**src/rtl/aes_pkg.sv**
```systemverilog
// Shared AES types and GF(2^8) helpers for the round datapath.
// InvMixColumns should move onto this same xtime so both directions share one definition.
package aes_pkg;

   typedef logic [0:127] aes_state_t;
   typedef logic [0:31]  aes_word_t;

   localparam logic [7:0] AES_POLY = 8'h1B;

   typedef enum logic [1:0] {
      IDLE = 2'd0,
      BUSY = 2'd1,
      DONE = 2'd2
   } mcs_state_e;

   function automatic logic [7:0] xtime(input logic [7:0] x);
      return {x[6:0], 1'b0} ^ (x[7] ? AES_POLY : 8'h00);
   endfunction

   function automatic logic [7:0] gmul3(input logic [7:0] x);
      return xtime(x) ^ x;
   endfunction

endpackage

```
**src/rtl/mix_column_word.sv**
```systemverilog
// One MixColumns column: 32-bit word in, 32-bit word out, purely combinational.
// Row 0 occupies the leftmost byte of both words.
module mix_column_word
   import aes_pkg::*;
(
   input  aes_word_t i_word,
   output aes_word_t o_word
);

   logic [7:0] w_a0, w_a1, w_a2, w_a3;
   logic [7:0] w_b0, w_b1, w_b2, w_b3;

   assign w_a0 = i_word[0:7];
   assign w_a1 = i_word[8:15];
   assign w_a2 = i_word[16:23];
   assign w_a3 = i_word[24:31];

   assign w_b0 = xtime(w_a0) ^ gmul3(w_a1) ^ w_a2        ^ w_a3;
   assign w_b1 = w_a0        ^ xtime(w_a1) ^ gmul3(w_a2) ^ w_a3;
   assign w_b2 = w_a0        ^ w_a1        ^ xtime(w_a2) ^ gmul3(w_a3);
   assign w_b3 = gmul3(w_a0) ^ w_a1        ^ w_a2        ^ xtime(w_a3);

   assign o_word = {w_b0, w_b1, w_b2, w_b3};

endmodule

```
**src/rtl/mix_columns_seq.sv**
```systemverilog
// Iterative MixColumns: one column per clock, result valid 4 cycles after accept.
// Holds the result under out_ready=0; in DONE a new state is accepted only as the result leaves.
module mix_columns_seq
   import aes_pkg::*;
(
   input  logic       clk,
   input  logic       rst_n,
   input  logic       in_valid,
   output logic       in_ready,
   input  aes_state_t state_in,
   output logic       out_valid,
   input  logic       out_ready,
   output aes_state_t state_out
);

   mcs_state_e r_state;
   logic [1:0] r_col_idx;
   aes_state_t r_work;
   aes_state_t r_result;
   logic [6:0] w_col_base;
   aes_word_t  w_col_in;
   aes_word_t  w_col_out;

   assign w_col_base = {r_col_idx, 5'b0};
   assign w_col_in   = r_work[w_col_base +: 32];

   mix_column_word u_mix_column_word (
      .i_word (w_col_in),
      .o_word (w_col_out)
   );

   // Readiness comes from the state register; out_ready only matters while a result waits.
   assign in_ready  = (r_state == IDLE) || ((r_state == DONE) && out_ready);
   assign out_valid = (r_state == DONE);
   assign state_out = r_result;

   always_ff @(posedge clk or negedge rst_n) begin
      if (!rst_n) begin
         r_state   <= IDLE;
         r_col_idx <= 2'd0;
         r_work    <= '0;
         r_result  <= '0;
      end else begin
         case (r_state)
            IDLE: begin
               if (in_valid) begin
                  r_work    <= state_in;
                  r_col_idx <= 2'd0;
                  r_state   <= BUSY;
               end
            end
            BUSY: begin
               r_result[w_col_base +: 32] <= w_col_out;
               r_col_idx                  <= r_col_idx + 2'd1;
               if (r_col_idx == 2'd3) begin
                  r_state <= DONE;
               end
            end
            DONE: begin
               if (out_ready) begin
                  if (in_valid) begin
                     r_work    <= state_in;
                     r_col_idx <= 2'd0;
                     r_state   <= BUSY;
                  end else begin
                     r_state <= IDLE;
                  end
               end
            end
            default: r_state <= IDLE;
         endcase
      end
   end

endmodule

```
**config.mk**
```make
export PLATFORM = asap7
export DESIGN_NAME = mix_columns_seq
export DESIGN_NICKNAME = d
export VERILOG_FILES = /design/src/rtl/aes_pkg.sv /design/src/rtl/mix_column_word.sv /design/src/rtl/mix_columns_seq.sv
export SDC_FILE = /design/constraint.sdc
export NUM_CORES = 1
export LEC_CHECK = 0
export BUFFER_PORTS_ARGS = -buffer_cell BUFx4_ASAP7_75t_R
export CAP_MARGIN = 20
export CELL_PAD_IN_SITES_DETAIL_PLACEMENT = 0
export CELL_PAD_IN_SITES_GLOBAL_PLACEMENT = 1
export CORE_MARGIN = 1.5
export CORE_UTILIZATION = 52
export CORNER = BC
export DETAILED_ROUTE_END_ITERATION = 8
export PLACE_DENSITY_LB_ADDON = 0.05
export SYNTH_ARGS = -nofsm -noshare
export SYNTH_HDL_FRONTEND = slang
export SYNTH_SLANG_ARGS = --single-unit
```
**constraint.sdc**
```tcl
# times in ps, capacitances in fF
create_clock -name clk -period 440 [get_ports clk]
set_clock_uncertainty 15 [all_clocks]
set_input_delay 22 -clock clk [delete_from_list [all_inputs] [get_ports clk]]
set_output_delay 22 -clock clk [all_outputs]
set_load 3 [all_outputs]
```
==> flow_metrics.tcl, run 1 <==
set metrics [dict create \
    viasPerCell 7.21 \
    vias 19100 \
    clk_pin_slew_ps 22 \
    drc 0 \
    synth_area_per_cell_sq_um 0.164 \
    arrival_ps 390 \
    yosys.area.top_type_share_pct 40.6 \
    place_congestion 0.713 \
    grt_usage_pct 12.6 \
    syn_inst 1484 \
    die-area_sq_um 606 \
    status "complete, no violations" \
    critPathCapture "state_out[108]$_DFFE_PN0P_" \
    rows 79 \
    fin_nets 2610 \
    syn2layout_area_growth_pct 34.1 \
    cap_viol_max_count 0 \
    diodes 0 \
    wl_microns 6770 \
    drive_gt1_share_pct 50.4 \
    synth.distinct_cells 29 \
    synth_compound_area_share_pct 38.8 \
    end_kind "flip-flop" \
    final_common_cell "BUFx2" \
    cts_buffer_depth 3 \
    synth_xor_xnor_area_share_pct 0.198 \
    worstMarginPinSlew_ps 207 \
    worstSkewPairLatency_ps 68 \
    rrSetupSlack_ps 83 \
    hp-class "primary input to flip-flop" \
    cts_setup_buffers 0 \
    cts_made_buffers 15 \
    synth_comb_area_leader "compound AO/OA/AOI/OAI gates" \
    synth_simple_gate_area_share_pct 14.9 \
    path_max_fanout 59 \
    setup_viol 0 \
    hold_violations 0 \
    drtAntennaViolNets 0 \
    syn-cell-area_sq_um 243 \
    final.min_clock_period_ps 357 \
    h-tree-depth 1 \
    utilization_pct 70.9 \
    post-place-cells 2098 \
    start_kind "flip-flop" \
    synthFlopType "DFFASRHQNx1" \
    worst_ep_required_time_ps 473 \
    synth_seq_cells 260 \
    setup.worst_path.start "r_col_idx[1]$_DFFE_PN0P_" \
    cts.sinks 260 \
    fin_crit_sh_pct 81.0 \
    wl_per_cell_microns 2.56 \
    grt_pass1_wl_microns 9840 \
    drv_slew 0 \
    layoutNonFillerInstCount 2644 \
    grt_max_degree 92 \
    fmax_mhz 2800 \
    max_slew_margin_pct 35.2 \
    core_sq_um 460 \
    path_class "flip-flop to flip-flop" \
    dp_hpwl_microns 4910 \
    grt-ovfl-total 0 \
    final_cell_mix "522 x BUFx2, 260 x BUFx4, 260 x DFFASRHQNx1, 260 x TIEHIx1, 147 x NAND2x1" \
    rsz0062_at_grt "false" \
    drtIter0Drc 466 \
    grt_pass1_vias 17000 \
    yosysWarnings 1 \
    fp.dieW_microns 24.6 \
    tns_ps 0 \
    start_util_pct 52.8 \
    r2r_cells 6 \
    synth_top_area_cell "DFFASRHQNx1" \
    synth-seq-area-share_pct 40.6 \
    async_flop_share_pct 100 \
    rr_endpoint "state_out[108]$_DFFE_PN0P_" \
    first_pass_iters 4 \
    cts_tree "built" \
    synth.area.top_cells "DFFASRHQNx1 41%, OA31x2 12%, AO211x2 11%, NAND2x1 5.3%, AOI211x1 5.3%" \
    portBuffers 261 \
    fp.dieH_microns 24.6 \
    io_pins 262 \
    r2r_start "r_col_idx[1]$_DFFE_PN0P_" \
    root_buffer "BUFx8" \
    synth_adder_area_share_pct 0 \
]
[metal layers]
| layer | track usage (%) | part of all wire (%) | wire, microns | up-vias |
|---|---|---|---|---|
| M1 | - | - | - | 6989 |
| M2 | 29.4 | 36 | 2420 | 10600 |
| M3 | 26.6 | 51 | 3460 | 1280 |
| M4 | 2.43 | 9.6 | 651 | 202 |
| M5 | 2.92 | 3.4 | 227 | 4 |
| M6 | 0 | 0 | 0 | 2 |
| M7 | 0 | 0.059 | 4 | - |
[per-stage QoR]
| step | instance area [sq um] | hold slack (ps) | worst slack, ps |
|---|---|---|---|
| after detailed placement | 281 | 27.4 | 105 |
| after floorplan | 254 | -9.90 | 171 |
| after CTS | 319 | -9.07 | 102 |
| after global routing | 326 | 1.68 | 75.9 |
| final | 326 | 3.22 | 83.4 |
| after global placement | 281 | 27.3 | 112 |
[worst min path at each step]
| stage | startpoint | end | depth (start not counted) |
|---|---|---|---|
| after floorplan | rst_n | r_col_idx[0]$_DFFE_PN0P_ | 0 |
| after global placement | state_in[60] | r_work[60]$_DFFE_PN0P_ | 2 |
| after detailed placement | state_in[34] | r_work[34]$_DFFE_PN0P_ | 2 |
| after CTS | state_in[106] | r_work[106]$_DFFE_PN0P_ | 5 |
| after global routing | state_in[60] | r_work[60]$_DFFE_PN0P_ | 6 |
| final | state_in[36] | r_work[36]$_DFFE_PN0P_ | 6 |
[synth_stat cells, types with 2 or more instances]
master and instances:
DFFASRHQNx1 260, NAND2x1 147, INVx1 137, NOR2x1 132
AO21x1 130, OA31x2 128, AO211x2 113, OA211x2 85
AND2x2 75, BUFx2 74, AOI211x1 73, OR3x1 25
AOI21x1 22, AND3x1 21, OAI21x1 21, BUFx3 12
OA21x2 6, OR2x2 5, NOR3x1 4, BUFx6f 3
BUFx4f 2, XNOR2x2 2
[critical path, stage by stage (launching register included)]
cell,delay [ps]
DFFASRHQNx1,61
BUFx6f,27
AOI211x1,61
AO211x2,35
AOI211x1,26
AOI211x1,39
OA31x2,31
[final cells by class]
type	count	area (sq um)
Inverter	139	6.12
Tap cell	158	4.61
Tie cell	260	11.4
Multi-Input combinational cell	993	131
Timing Repair Buffer	809	67.7
Fill cell	2161	134
Sequential cell	260	98.6
Clock buffer	23	5.74
Clock inverter	2	0.452
[state kept, by name (all words and copies together), names as in the netlist]
| name | flops |
|---|---|
| r_work | 128 |
| state_out | 128 |
| r_col_idx | 2 |
| r_state | 2 |
[cells by family after synthesis]
family / count (synthesis)
flip-flops: 260
buffers and inverters: 230
other: 1
AND/OR/NAND/NOR: 410
AO/OA/AOI/OAI: 580
XOR/XNOR: 3
[what timing repair did]
item / in CTS / in global routing
endpoints found under the hold margin: 218 / 96
endpoints found under the setup margin: 0 / 0
hold buffers: 425 / 96
Power of run 1 is left out: the tool's default activity adds up to more than one toggle a clock period on the data nets, which glitch-free logic cannot reach.
==> run 2: changes to the inputs <==
ABC_AREA = 1   (was not set)
CORE_UTILIZATION = 42   (was 52)
clock period = 290 ps   (was 440 ps; I/O delays follow)
==> flow_metrics.tcl, run 2 <==
set metrics [dict create \
    vias 16100 \
    drtIter0Drc 325 \
    dp_hpwl_microns 3900 \
    grt_pass1_vias 14500 \
    cts.sinks 260 \
    synth.distinct_cells 27 \
    synthFlopType "DFFASRHQNx1" \
    wl_microns 5550 \
    worstMarginPinSlew_ps 246 \
    yosys.area.top_type_share_pct 47.8 \
    synth-seq-area-share_pct 47.8 \
    grt_max_degree 61 \
    yosysWarnings 1 \
    slowest_stage "DFFASRHQNx1" \
    drtAntennaViolNets 0 \
    rrSetupSlack_ps 9 \
    first_pass_iters 3 \
    syn2layout_area_growth_pct 44.5 \
    grt-ovfl-total 0 \
    portBuffers 261 \
    root_buffer "BUFx8" \
    hold_depth 6 \
    hold_end "r_work[7]$_DFFE_PN0P_" \
    final_common_cell "BUFx2" \
    ys_top_cells_by_count "380 x NOR2x1, 260 x DFFASRHQNx1, 162 x INVx1" \
    min_from "state_in[7]" \
    synth.area.top_cells "DFFASRHQNx1 48%, NOR2x1 16%, AOI21x1 7.2%, XOR2x2 6.8%, AO21x1 5.9%" \
    final.min_clock_period_ps 281 \
    crit_buf_inv 1 \
    final_cell_mix "611 x BUFx2, 380 x NOR2x1, 260 x BUFx4, 260 x DFFASRHQNx1, 260 x TIEHIx1" \
    worstSkewPairLatency_ps 64 \
    drive_gt1_share_pct 41.9 \
    grt_usage_pct 9.86 \
    crit_family "XOR/XNOR gates" \
    core_sq_um 484 \
    synth_top_area_cell "DFFASRHQNx1" \
    diodes 0 \
    register_area_sq_um 98.6 \
    cap_viol_max_count 0 \
    drv_slew 0 \
    viasPerCell 5.99 \
    nFillCells 2496 \
    place_congestion 0.571 \
    end_kind "flip-flop" \
    grt_pass1_wl_microns 8040 \
    cts_made_buffers 15 \
    start_util_pct 42.6 \
    max_slew_margin_pct 23.2 \
    multi_input_area_sq_um 93.5 \
    start_kind "flip-flop" \
    die-area_sq_um 633 \
    synth_seq_cells 260 \
    cp_cell_sequence "BUFx24 -> OAI21x1 -> NAND2x1 -> XOR2x2 -> XOR2x2 -> XOR2x2 -> AOI21x1" \
    fmax_mhz 3560 \
    clk_pin_slew_ps 16 \
    cts_tree "built" \
    h-tree-depth 1 \
    synth.most_common_cell "NOR2x1" \
    fp.dieW_microns 25.2 \
    rsz0062_at_grt "false" \
    cts_buffer_depth 3 \
    synth_area_per_cell_sq_um 0.148 \
    setup_viol 0 \
    wl_per_cell_microns 2.07 \
    rr_endpoint "state_out[36]$_DFFE_PN0P_" \
    cts_resized 0 \
    async_flop_share_pct 100 \
    cpPeakStageDelay_ps 61 \
    rows 81 \
    path_class "flip-flop to flip-flop" \
    critPathMostFrequentCell "XOR2x2" \
    fp.dieH_microns 25.2 \
    r2r_start "r_col_idx[1]$_DFFE_PN0P_" \
    tns_ps 0 \
    hold_violations 0 \
    syn_inst 1398 \
    r2r_cells 7 \
    path_max_fanout 27 \
    fin_nets 2647 \
    fin_worst_hold_slack_ps 0.137 \
    fin_crit_sh_pct 96.9 \
    syn-cell-area_sq_um 206 \
    drc 0 \
    worst_ep_required_time_ps 321 \
    hp-class "primary input to flip-flop" \
    status "complete, no violations" \
    arrival_ps 312 \
    io_pins 262 \
]
-- run 2: how the worst max path moves through the flow --
stage | start | endpoint | slack (ps) | depth (start not counted)
floorplan | r_col_idx[0]$_DFFE_PN0P_ | state_out[24]$_DFFE_PN0P_ | 49 | 10
global placement | r_col_idx[0]$_DFFE_PN0P_ | state_out[36]$_DFFE_PN0P_ | 5 | 9
detailed placement | r_col_idx[0]$_DFFE_PN0P_ | state_out[36]$_DFFE_PN0P_ | 2 | 9
CTS | r_col_idx[1]$_DFFE_PN0P_ | state_out[4]$_DFFE_PN0P_ | 14 | 8
global route | r_col_idx[1]$_DFFE_PN0P_ | state_out[77]$_DFFE_PN0P_ | 5 | 8
finish | r_col_idx[1]$_DFFE_PN0P_ | state_out[36]$_DFFE_PN0P_ | 9 | 7
-- run 2: stage by stage --
step	setup slack (ps)	cells	area [sq um]	utilization, %
floorplan	48.8	1657	218	-
CTS	13.9	2493	284	58.7
detailed placement	2.05	2049	248	51.2
finish	9.02	2685	298	61.6
global placement	4.77	2049	248	51.2
global route	4.53	2685	298	61.6
-- run 2: layout make-up --
cell class,count,area share (%)
clock buffers,22,1.87
repair buffers,919,25.8
flip-flops and latches,260,33.1
well taps,162,1.58
tie cells,260,3.81
multi-input cells,895,31.4
clock inverters,3,0.0782
inverters,164,2.45
-- run 2: cell families after synthesis --
| family | count (synthesis) | synth area share (%) |
|---|---|---|
| simple gates | 442 | 19.1 |
| compound gates | 341 | 17.4 |
| flops | 260 | 47.8 |
| other cells | 1 | 0.0212 |
| xor+xnor | 112 | 8.84 |
| buf+inv | 242 | 6.96 |
-- run 2: repair_timing --
item / in CTS / in global routing
endpoints found under the setup margin: 29 / 0
hold buffers: 417 / 192
endpoints found under the hold margin: 223 / 119
setup buffers: 2 / 0
-- run 2: metal layers --
layer / routed length (microns) / vias up / global-route usage (%)
M1: - / 6256 / -
M7: 0 / - / 0
M6: 0 / 0 / 0
M4: 392 / 161 / 1.86
M5: 170 / 0 / 2.29
M2: 2170 / 8826 / 23.2
M3: 2820 / 837 / 20.7
-- run 2: worst register-to-register path, stage by stage, from the launching register on --
cell and delay, ps:
DFFASRHQNx1 61, BUFx24 31, OAI21x1 32, NAND2x1 23, XOR2x2 38, XOR2x2 26
XOR2x2 26, AOI21x1 13
Power of run 2 is left out for the same reason.
==> run 3: changes to the inputs <==
RECOVER_POWER = 50   (was not set)
==> flow_metrics.tcl, run 3 (synthesized netlist as in run 2, its figures left out) <==
set metrics [dict create \
    core_sq_um 484 \
    status "complete, but fails checks" \
    cts_tree "built" \
    clk_pin_slew_ps 20 \
    diodes 0 \
    m4_length_microns 391 \
    grt-ovfl-total 0 \
    grt_pass1_wl_microns 8040 \
    rsz0062_at_grt "false" \
    nFillCells 2505 \
    cap_viol_max_count 0 \
    io_pins 262 \
    rows 81 \
    cts.sinks 260 \
    cts_buffer_depth 3 \
    start_util_pct 42.6 \
    wl_m3_microns 2820 \
    path_class "flip-flop to flip-flop" \
    drtAntennaViolNets 0 \
    cts_resized 0 \
    drive_gt1_share_pct 41.9 \
    fin_nets 2647 \
    tns_ps 0 \
    die-area_sq_um 633 \
    viasPerCell 6.00 \
    worstSkewPairLatency_ps 64 \
    worstMarginPinSlew_ps 247 \
    worst_ep_required_time_ps 321 \
    end_kind "flip-flop" \
    dp_hpwl_microns 3900 \
    vias 16100 \
    fin_worst_hold_slack_ps -0.288 \
    drc 0 \
    h-tree-depth 1 \
    first_pass_iters 3 \
    arrival_ps 310 \
    syn2layout_area_growth_pct 44.3 \
    fp.dieW_microns 25.2 \
    grt_max_degree 61 \
    place_congestion 0.571 \
    setup_viol 0 \
    hold_violations 1 \
    root_buffer "BUFx8" \
    drtIter0Drc 321 \
    fmax_mhz 3580 \
    path_max_fanout 27 \
    max_slew_margin_pct 22.9 \
    fin_crit_sh_pct 96.2 \
    final_cell_mix "618 x BUFx2, 380 x NOR2x1, 260 x BUFx4, 260 x DFFASRHQNx1, 260 x TIEHIx1" \
    final.min_clock_period_ps 279 \
    grt_usage_pct 9.86 \
    wl_per_cell_microns 2.07 \
    m2_length_microns 2170 \
    final_common_cell "BUFx2" \
    fp.dieH_microns 25.2 \
    cts_made_buffers 15 \
    violations "hold timing" \
    portBuffers 261 \
    grt_pass1_vias 14500 \
    wl_microns 5560 \
    start_kind "flip-flop" \
    hp-class "primary input to flip-flop" \
    drv_slew 0 \
]
[run 3: area by class of cell]
type,instances,area (sq um),share of cell area [%]
timing repair buffer,919,76.6,25.7
tap,162,4.72,1.59
multi-input combinational,895,93.5,31.4
inverter,164,7.30,2.45
clock inverter,3,0.233,0.0783
tie,260,11.4,3.82
clock buffer,22,5.57,1.87
sequential,260,98.6,33.1
[run 3: path summary, 6_finish.rpt]
kind | from | to | slack [ps] | cells past startpoint
max | r_col_idx[1]$_DFFE_PN0P_ | state_out[36]$_DFFE_PN0P_ | 11 | 7
min | state_in[100] | r_work[100]$_DFFE_PN0P_ | -0.3 | 6
max reg2reg | r_col_idx[1]$_DFFE_PN0P_ | state_out[36]$_DFFE_PN0P_ | 11 | 7
min reg2reg | state_out[107]$_DFFE_PN0P_ | state_out[107]$_DFFE_PN0P_ | 32 | 3
max in group asynchronous | rst_n | r_work[18]$_DFFE_PN0P_ | 160 | 6
min in group asynchronous | rst_n | state_out[35]$_DFFE_PN0P_ | 21 | 6
[run 3: worst max-delay path, stage by stage (launching register included)]
cell,delay (ps)
DFFASRHQNx1,61
BUFx24,30
OAI21x1,15
NAND2x1,24
XOR2x2,34
XOR2x2,25
XOR2x2,26
AOI21x1,11
[run 3: through the flow]
stage | utilization (%) | std cells | instance area [sq um] | worst slack [ps]
floorplan | - | 1657 | 218 | 48.8
global placement | 51.2 | 2049 | 248 | 4.77
detailed placement | 51.2 | 2049 | 248 | 2.05
CTS | 58.7 | 2493 | 284 | 13.9
global route | 61.5 | 2685 | 298 | 4.53
finish | 61.5 | 2685 | 298 | 11.0
[run 3: routing by layer]
layer	global-route usage (%)	up-vias	part of all wire, %
M1	-	6256	-
M2	23.2	8850	39
M3	20.7	852	51
M4	1.86	161	7.0
M5	2.29	0	3.1
M6	0	0	0
M7	0	-	0
[run 3: what timing repair did]
action,in CTS,in global routing
setup buffers,2,0
endpoints found under the setup margin,29,0
hold endpoints to repair,223,119
hold buffers,417,192
Power of run 3 is left out for the same reason.
